==> src/rtl/layer3_feeder_pkg.sv <==
// Shared definitions for the layer-3 weight feeder.
// Holds the FSM state enum, the default word width derived from
// LAYER3_WEIGHT_INPUT_LENGTH, the default address width and the default
// delay-line depth the feeder drains after the last word.
package layer3_feeder_pkg;

    localparam int unsigned LAYER3_WEIGHT_INPUT_LENGTH = 128;
    localparam int unsigned FEEDER_DATA_W              = LAYER3_WEIGHT_INPUT_LENGTH;
    localparam int unsigned FEEDER_ADDR_W              = 10;
    localparam int unsigned FEEDER_DEPTH               = 12;

    typedef enum logic [1:0] {
        IDLE  = 2'd0,
        READ  = 2'd1,
        DRAIN = 2'd2,
        DONE  = 2'd3
    } feeder_state_e;

endpackage

==> src/rtl/layer3_weight_feeder_if.sv <==
// Bundle of the feeder's controller, weight-buffer and delay-line signals.
//   start, base_addr, word_count : run request from the layer-3 controller
//   rd_en, rd_addr, rd_data      : one-cycle-latency weight buffer read port
//   out_data, out_valid          : word stream into the delay-line input
//   busy, done                   : run status back to the controller
// master = the feeder, slave = its environment.
interface layer3_weight_feeder_if
    import layer3_feeder_pkg::*;
#(
    parameter int unsigned DATA_W = FEEDER_DATA_W,
    parameter int unsigned ADDR_W = FEEDER_ADDR_W
);
    logic              start;
    logic [ADDR_W-1:0] base_addr;
    logic [ADDR_W:0]   word_count;
    logic              rd_en;
    logic [ADDR_W-1:0] rd_addr;
    logic [DATA_W-1:0] rd_data;
    logic [DATA_W-1:0] out_data;
    logic              out_valid;
    logic              busy;
    logic              done;

    modport master (
        input  start, base_addr, word_count, rd_data,
        output rd_en, rd_addr, out_data, out_valid, busy, done
    );

    modport slave (
        output start, base_addr, word_count, rd_data,
        input  rd_en, rd_addr, out_data, out_valid, busy, done
    );

endinterface

==> src/rtl/feeder_down_counter.sv <==
// Loadable down-counter with a zero flag; saturates at zero.
//   clk, rst   : clock, synchronous active-high reset
//   i_load     : load i_load_val (has priority over i_dec)
//   i_dec      : decrement by one when non-zero
//   o_zero     : count is zero
module feeder_down_counter #(
    parameter int unsigned WIDTH = 8
) (
    input  logic             clk,
    input  logic             rst,
    input  logic             i_load,
    input  logic [WIDTH-1:0] i_load_val,
    input  logic             i_dec,
    output logic             o_zero
);

    logic [WIDTH-1:0] r_count;

    always_ff @(posedge clk) begin
        if (rst) begin
            r_count <= '0;
        end else if (i_load) begin
            r_count <= i_load_val;
        end else if (i_dec && (r_count != '0)) begin
            r_count <= r_count - WIDTH'(1);
        end
    end

    assign o_zero = (r_count == '0);

endmodule

==> src/rtl/layer3_weight_feeder.sv <==
// Layer-3 weight feeder: reads word_count words starting at base_addr from
// the weight buffer (one-cycle read latency), streams them one per cycle
// into the weight delay line, drains for the line depth, then pulses done.
//   clk, rst : clock, synchronous active-high reset
//   bus      : layer3_weight_feeder_if.master (controller, buffer, delay line)
// Build option LAYER3_FEEDER_ZERO_FILL_EN: when defined, out_data is forced
// to zero whenever out_valid is low; otherwise it holds the last word.
module layer3_weight_feeder
    import layer3_feeder_pkg::*;
#(
    parameter int unsigned DATA_W = FEEDER_DATA_W,
    parameter int unsigned ADDR_W = FEEDER_ADDR_W,
    parameter int unsigned DEPTH  = FEEDER_DEPTH
) (
    input  logic                    clk,
    input  logic                    rst,
    layer3_weight_feeder_if.master  bus
);

    localparam int unsigned DRAIN_W = $clog2(DEPTH + 2) + 1;

    feeder_state_e     r_state;
    feeder_state_e     w_state_d;
    logic              w_accept;
    logic              w_words_zero;
    logic              w_drain_zero;
    logic [ADDR_W:0]   w_word_load;
    logic              r_rd_en;
    logic [ADDR_W-1:0] r_rd_addr;
    logic              r_rd_vld;
    logic [DATA_W-1:0] r_out_data;
    logic              r_out_valid;
    logic              r_busy;
    logic              r_done;

    assign w_accept    = (r_state == IDLE) && bus.start;
    // Counter holds the strobes still owed after the current one.
    assign w_word_load = bus.word_count - (ADDR_W + 1)'(1);

    feeder_down_counter #(
        .WIDTH (ADDR_W + 1)
    ) u_word_cnt (
        .clk        (clk),
        .rst        (rst),
        .i_load     (w_accept && (bus.word_count != '0)),
        .i_load_val (w_word_load),
        .i_dec      ((r_state == READ) && !w_words_zero),
        .o_zero     (w_words_zero)
    );

    // DRAIN lasts DEPTH+2 cycles; the count is loaded on the last READ edge
    // and exits on zero, so the loaded value is the cycles remaining after
    // the first drain cycle.
    feeder_down_counter #(
        .WIDTH (DRAIN_W)
    ) u_drain_cnt (
        .clk        (clk),
        .rst        (rst),
        .i_load     ((r_state == READ) && w_words_zero),
        .i_load_val (DRAIN_W'(DEPTH + 1)),
        .i_dec      ((r_state == DRAIN) && !w_drain_zero),
        .o_zero     (w_drain_zero)
    );

    always_comb begin
        w_state_d = r_state;
        unique case (r_state)
            IDLE:    if (bus.start) w_state_d = (bus.word_count != '0) ? READ : DONE;
            READ:    if (w_words_zero) w_state_d = DRAIN;
            DRAIN:   if (w_drain_zero) w_state_d = DONE;
            DONE:    w_state_d = IDLE;
            default: w_state_d = IDLE;
        endcase
    end

    // Outputs are registered from the next state so they line up with it.
    always_ff @(posedge clk) begin
        if (rst) begin
            r_state     <= IDLE;
            r_rd_en     <= 1'b0;
            r_rd_addr   <= '0;
            r_rd_vld    <= 1'b0;
            r_out_data  <= '0;
            r_out_valid <= 1'b0;
            r_busy      <= 1'b0;
            r_done      <= 1'b0;
        end else begin
            r_state <= w_state_d;
            r_rd_en <= (w_state_d == READ);
            if (w_accept) begin
                r_rd_addr <= bus.base_addr;
            end else if ((r_state == READ) && !w_words_zero) begin
                r_rd_addr <= r_rd_addr + ADDR_W'(1);
            end
            r_rd_vld    <= r_rd_en;
            r_out_valid <= r_rd_vld;
`ifdef LAYER3_FEEDER_ZERO_FILL_EN
            r_out_data  <= r_rd_vld ? bus.rd_data : '0;
`else
            if (r_rd_vld) begin
                r_out_data <= bus.rd_data;
            end
`endif
            r_busy <= (w_state_d == READ) || (w_state_d == DRAIN);
            r_done <= (w_state_d == DONE);
        end
    end

    assign bus.rd_en     = r_rd_en;
    assign bus.rd_addr   = r_rd_addr;
    assign bus.out_data  = r_out_data;
    assign bus.out_valid = r_out_valid;
    assign bus.busy      = r_busy;
    assign bus.done      = r_done;

endmodule

==> src/flat_wrapper.sv <==
// flat-port wrapper written by rule: the top's interface ports become plain ports
module layer3_weight_feeder_flat import layer3_feeder_pkg::*;
#(
    parameter int unsigned DATA_W = FEEDER_DATA_W,
    parameter int unsigned ADDR_W = FEEDER_ADDR_W,
    parameter int unsigned DEPTH  = FEEDER_DEPTH
)
  (clk, rst, bus_start, bus_base_addr, bus_word_count, bus_rd_data, bus_rd_en, bus_rd_addr, bus_out_data, bus_out_valid, bus_busy, bus_done);
  layer3_weight_feeder_if #(.DATA_W(DATA_W), .ADDR_W(ADDR_W)) bus_i ();
  input  logic clk;
  input  logic rst;
  input wire logic [$bits(bus_i.start)-1:0] bus_start;
  input wire logic [$bits(bus_i.base_addr)-1:0] bus_base_addr;
  input wire logic [$bits(bus_i.word_count)-1:0] bus_word_count;
  input wire logic [$bits(bus_i.rd_data)-1:0] bus_rd_data;
  output wire logic [$bits(bus_i.rd_en)-1:0] bus_rd_en;
  output wire logic [$bits(bus_i.rd_addr)-1:0] bus_rd_addr;
  output wire logic [$bits(bus_i.out_data)-1:0] bus_out_data;
  output wire logic [$bits(bus_i.out_valid)-1:0] bus_out_valid;
  output wire logic [$bits(bus_i.busy)-1:0] bus_busy;
  output wire logic [$bits(bus_i.done)-1:0] bus_done;
  assign bus_i.start = bus_start;
  assign bus_i.base_addr = bus_base_addr;
  assign bus_i.word_count = bus_word_count;
  assign bus_i.rd_data = bus_rd_data;
  assign bus_rd_en = bus_i.rd_en;
  assign bus_rd_addr = bus_i.rd_addr;
  assign bus_out_data = bus_i.out_data;
  assign bus_out_valid = bus_i.out_valid;
  assign bus_busy = bus_i.busy;
  assign bus_done = bus_i.done;
  layer3_weight_feeder #(.DATA_W(DATA_W), .ADDR_W(ADDR_W), .DEPTH(DEPTH)) u_core (.clk(clk), .rst(rst), .bus(bus_i));
endmodule
==> config.mk <==
export PLATFORM = asap7
export DESIGN_NAME = layer3_weight_feeder_flat
export DESIGN_NICKNAME = d
export VERILOG_FILES = /design/src/rtl/layer3_feeder_pkg.sv /design/src/rtl/layer3_weight_feeder_if.sv /design/src/rtl/feeder_down_counter.sv /design/src/rtl/layer3_weight_feeder.sv /design/src/flat_wrapper.sv
export SDC_FILE = /design/constraint.sdc
export NUM_CORES = 1
export LEC_CHECK = 0
export BUFFER_PORTS_ARGS = -buffer_cell BUFx3_ASAP7_75t_R
export CORE_AREA = 1 1 17.1 17.3
export CORNER = TC
export DETAILED_ROUTE_END_ITERATION = 8
export DIE_AREA = 0 0 18.1 18.3
export GPL_TIMING_DRIVEN = 0
export PLACE_DENSITY = 0.67
export SLEW_MARGIN = 20
export SYNTH_ARGS = -nofsm -noshare
export SYNTH_HDL_FRONTEND = slang
export SYNTH_SLANG_ARGS = --single-unit
export TNS_END_PERCENT = 100
==> constraint.sdc <==
# times in ps, capacitances in fF
create_clock -name clk -period 428 [get_ports clk]
set_input_delay 64.2 -clock clk [delete_from_list [all_inputs] [get_ports clk]]
set_output_delay 64.2 -clock clk [all_outputs]
set_load 0.5 [all_outputs]
==> flow_metrics.tcl, run 1 <==
set metrics [dict create \
    dp_hpwl_um 2050 \
    regArea_um2 46.9 \
    wl_per_cell_um 2.11 \
    die_h_um 18.3 \
    portBuffers 293 \
    setup_violations 0 \
    clockRootBuffer "BUFx4" \
    drc 0 \
    dieArea_um2 331 \
    first_pass_iters 4 \
    fin_hold_ws_ps 6.14 \
    synth_nets 949 \
    initial_core_util 0.393 \
    switchingPower_uw 432 \
    ys_types 33 \
    synthToLayoutAreaGrowth_pct 34.7 \
    clk_pin_slew_ps 20 \
    combPwrFrac 0.301 \
    finalSetupTns_ps 0 \
    place_congestion 0.552 \
    pwr-share-seq 0.401 \
    grt.busiest_layer "M2" \
    yosysWarnings 1 \
    drv_slew 0 \
    drtAntennaViolNets 0 \
    status "complete, no violations" \
    cp_max_fo 10 \
    place_ws_ps 23.7 \
    cts_made_buffers 17 \
    htree_levels 4 \
    grt.m3_usage 0.161 \
    ys_seq_area_frac 0.460 \
    post_cts.repair.setup_buffers 0 \
    finClkSkew_ps 5.89 \
    multiInputGateArea_um2 44.4 \
    final_cell_mix "BUFx3, DFFHQNx1, INVx1" \
    mostFrequentLayoutCell "BUFx3" \
    max_slew.worst_pin.slew_ps 64.3 \
    fin_nets 1261 \
    cp-start-kind "flop" \
    m2_usage 0.215 \
    min_path_type "input pin to flop" \
    postSynthCellCount 797 \
    rows 60 \
    postCtsResizedCells 0 \
    critPathCaptureType "flop" \
    core_area_um2 260 \
    setup_slack_ps 29.7 \
    rsz0062_at_grt "false" \
    power_frac_clock 0.298 \
    first_global_vias 7264 \
    pin_count 294 \
    crit_type "flop to flop" \
    viasPerCell 6.50 \
    total_power_mw 1.51 \
    wirelength_um 2620 \
    netlist.area_leader.share 0.460 \
    synth_area_per_cell_um2 0.128 \
    intPower_mw 1.07 \
    grt-ovfl-total 0 \
    max-slew-margin-rel 0.799 \
    cap_violations 0 \
    track_usage 0.0927 \
    grt_pass1_wl_um 3920 \
    synth_top_cells_by_area "DFFHQNx1, OA211x2, NAND2x1" \
    arrival_ps 468 \
    worstPathRequired_ps 497 \
    power_density_mw_per_mm2 10900 \
    routed-via-count 8072 \
    nFillCells 1344 \
    timing.fmax_ghz 2.51 \
    cts_tree "built" \
    drive_gt1_frac 0.516 \
    hold_viol 0 \
    power.leakage_nw 136 \
    ir_worst_vdd_mv 4.00 \
    drt_iter0_drc 159 \
    grt_max_degree 17 \
    finalCritPeriodShare 0.931 \
    syn-cell-area_um2 102 \
    m4_usage 0.0490 \
    clkLatencyLatePin_ps 85 \
    hold_buffers 0 \
    post-route-min-period_ps 398 \
    cts_buffer_depth 2 \
    sw_frac_of_total 0.287 \
    cts_sinks 161 \
    dieWidth_um 18.1 \
    synth_top_cell_by_area "DFFHQNx1" \
    ys_ff_latch 161 \
    n_antenna_cell 0 \
]
==> power by group through the flow <==
stage	Sequential, mW	Clock [mW]	Combinational (mW)
2_1_floorplan	0.614	0	0.312
5_1_grt	0.607	0.467	0.477
3_3_place_gp	0.620	0	0.453
3_5_place_dp	0.620	0	0.454
6_report	0.603	0.449	0.453
4_1_cts	0.604	0.455	0.456
==> stage by stage <==
| step | area (um^2) | instances | utilization |
|---|---|---|---|
| floorplan | 102 | 797 | - |
| global placement | 131 | 1210 | 0.505 |
| detailed placement | 131 | 1210 | 0.505 |
| CTS | 138 | 1241 | 0.530 |
| global route | 138 | 1241 | 0.530 |
| finish | 138 | 1241 | 0.530 |
==> cells in the mapped netlist <==
cell type	count
OAI22x1	1
XOR2x2	3
AND2x2	24
AND3x4	1
AO31x2	1
DFFHQNx1	161
OR3x1	11
AOI21x1	6
XNOR2x2	9
OR2x2	4
AND3x1	14
AOI22x1	1
NAND3x1	3
XOR2x1	1
AND4x1	4
OAI21x1	1
BUFx6f	3
OA211x2	136
AND4x2	1
AND5x1	2
OA31x2	1
OR5x1	4
AO21x1	9
AOI211x1	1
NAND2x1	146
OA21x2	20
INVx1	153
OR4x1	7
NOR2x1	15
AO32x1	2
BUFx2	50
AO221x2	1
AO221x1	1
==> sequential cells by signal (all words and copies together) (netlist names) <==
signal,count
u_core.bus.rd_en,1
u_core.bus.done,1
u_core.r_state,2
u_core.u_word_cnt.r_count,11
u_core.bus.out_data,128
u_core.bus.out_valid,1
u_core.bus.busy,1
u_core.r_rd_vld,1
u_core.bus.rd_addr,10
u_core.u_drain_cnt.r_count,5
==> layout make-up <==
type	count	area share
Clock buffer	22	0.0360
Buffer	53	0.0297
Multi-Input combinational cell	430	0.323
Timing Repair Buffer	293	0.186
Tap cell	120	0.0254
Clock inverter	9	0.0102
Inverter	153	0.0486
Sequential cell	161	0.341
==> critical path, stage by stage (launching register included) <==
cell and delay [ps]:
DFFHQNx1 54, BUFx6f 23, AND3x4 27, BUFx6f 22, OA31x2 47, OA21x2 35, AND4x1 35, BUFx6f 24
AND4x2 50, XOR2x1 27, AO221x2 33
==> layer usage <==
layer | part of all wire | routed length [um]
M2 | 0.38 | 993
M3 | 0.42 | 1090
M4 | 0.15 | 384
M5 | 0.058 | 151
M6 | 0 | 0
M7 | 0 | 0
==> path summary, 6_finish.rpt <==
kind                      from                      endpoint  slack [ps]  depth (start not counted)
min reg2reg   u_core.bus.rd_en               u_core.r_rd_vld          53                          1
min           bus_rd_data[112]      u_core.bus.out_data[112]           6                          2
max          u_core.r_state[1]  u_core.u_word_cnt.r_count[9]          30                         10
max reg2reg  u_core.r_state[1]  u_core.u_word_cnt.r_count[9]          30                         10
==> logic make-up (layout without fill, tap and decap cells) <==
family / after synthesis / after routing / synth area share
simple gates: 236 / 236 / 0.209
xor+xnor: 13 / 13 / 0.0206
compound gates: 181 / 181 / 0.205
flops: 161 / 161 / 0.460
buf+inv: 206 / 530 / 0.105
(Power assumes the default switching activity.)
==> run 2, diff against run 1 <==
- ABC_CLOCK_PERIOD_IN_PS: default -> 428
- BUFFER_PORTS_ARGS: -buffer_cell BUFx3_ASAP7_75t_R -> default
- DONT_BUFFER_PORTS: default -> 1
- PLACE_DENSITY: 0.67 -> default
==> run 2 against run 1 <==
Clock power shrank 4%. Total power is 6.6% lower. Sequential share of layout area grew 4.1 points. Cell count shrank 12%. Wire length down 5.3%. Via count down 6.2%. Combinational power fell by 18%. Setup slack improved by 3.3 ps. Critical endpoint unchanged. Largest cell class unchanged.
==> flow_metrics.tcl, run 2 (synthesized netlist as in run 1, its figures left out) <==
set metrics [dict create \
    status "complete, no violations" \
    grt_pass1_wl_um 3720 \
    post-route-min-period_ps 395 \
    design_area_um2 123 \
    clk_pin_slew_ps 21 \
    ir_worst_vdd_mv 4.75 \
    critPathCaptureType "flop" \
    mostFrequentLayoutCell "BUFx2" \
    pin_count 294 \
    place_congestion 0.537 \
    portBuffers 0 \
    cp-start-kind "flop" \
    hold_viol 0 \
    critPathBufInv 3 \
    worstPathRequired_ps 499 \
    setup_violations 0 \
    cts_made_buffers 17 \
    cts_buffer_depth 2 \
    largest_reg_flops 128 \
    dieArea_um2 331 \
    track_usage 0.0878 \
    die_h_um 18.3 \
    core_area_um2 260 \
    first_global_vias 7175 \
    drc 0 \
    n_antenna_cell 0 \
    dp_hpwl_um 1850 \
    power_density_mw_per_mm2 11400 \
    clockRootBuffer "BUFx4" \
    final_cells 1088 \
    min_path_type "input pin to flop" \
    cap_violations 0 \
    fin_hold_ws_ps 6.85 \
    setup_slack_ps 33.0 \
    clkLatencyLatePin_ps 86 \
    post_dp_cell_area_um2 106 \
    max-slew-margin-rel 0.780 \
    htree_levels 4 \
    utilization 0.473 \
    finalCritPeriodShare 0.923 \
    grt-ovfl-total 0 \
    timing.fmax_ghz 2.53 \
    viasPerCell 6.96 \
    rows 60 \
    drive_gt1_frac 0.439 \
    drv_slew 0 \
    post-place-cells 917 \
    cp_common_cell "BUFx6f" \
    nFillCells 1349 \
    arrival_ps 466 \
    crit_chain "BUFx6f, AND3x4, BUFx6f, OA31x2, OA21x2, AND4x1, BUFx6f, AND4x2, XOR2x1, AO221x2" \
    crit_family "compound AO/OA/AOI/OAI gates" \
    first_pass_iters 4 \
    drtAntennaViolNets 0 \
    finClkSkew_ps 6.47 \
    wirelength_um 2480 \
    power.leakage_nw 106 \
    grt_max_degree 19 \
    total_power_mw 1.41 \
    synthToLayoutAreaGrowth_pct 20.4 \
    rsz0062_at_grt "false" \
    drt_iter0_drc 186 \
    cts_sinks 161 \
    initial_core_util 0.393 \
    dieWidth_um 18.1 \
    fin_nets 1107 \
    cp_max_fo 10 \
    cts_tree "built" \
    finalSetupTns_ps 0 \
    place_ws_ps 37.2 \
    final_cell_mix "BUFx2, DFFHQNx1, INVx1" \
    routed-via-count 7569 \
    max_slew.worst_pin.slew_ps 70.4 \
    wl_per_cell_um 2.28 \
    worst_path_max_delay_cell "DFFHQNx1" \
    cp_slowest_stage_delay_ps 55 \
    crit_type "flop to flop" \
    post_cts.repair.setup_buffers 0 \
]
[run 2: cell types whose count changed in the layout (fill, tap and decap cells not counted), moves of 2 or more]
cell,change
INVx8,+2
BUFx24,-2
BUFx2,+138
BUFx3,-293
INVx6,-3
CKINVDCx6p67,+2
CKINVDCx10,+2
[run 2: what timing repair did]
action,in CTS,in global routing
resized for setup,0,0
endpoints found under the hold margin,137,1
hold buffers,138,1
[run 2: area by class of cell]
cell class              count  area (um^2)  share of cell area
repair buffers            139         10.1              0.0824
multi-input cells         430         44.4               0.361
flip-flops and latches    161         46.9               0.382
plain buffers              53         4.08              0.0332
clock buffers              18         3.81              0.0309
well taps                 120         3.50              0.0285
clock inverters            14         3.41              0.0277
inverters                 153         6.69              0.0544
[run 2: power by group]
group	leakage [nW]	internal, mW	switching, mW	total, mW
logic	62.1	0.194	0.177	0.371
registers	35.9	0.554	0.0495	0.603
clock network	8.21	0.214	0.216	0.431
[run 2: path summary, 6_finish.rpt]
kind                startpoint  cells past startpoint                            to  slack [ps]
min             bus_rd_data[1]                      2        u_core.bus.out_data[1]           7
max          u_core.r_state[1]                     10  u_core.u_word_cnt.r_count[9]          33
min reg2reg   u_core.bus.rd_en                      1               u_core.r_rd_vld          54
max reg2reg  u_core.r_state[1]                     10  u_core.u_word_cnt.r_count[9]          33
[run 2: layer usage]
metal	vias to the layer above	wire length, um	track usage
M4	175	304	0.0361
M7	-	0	0
M2	3932	917	0.197
M6	0	0	0
M5	0	155	0.0364
M1	2912	-	-
M3	550	1100	0.164
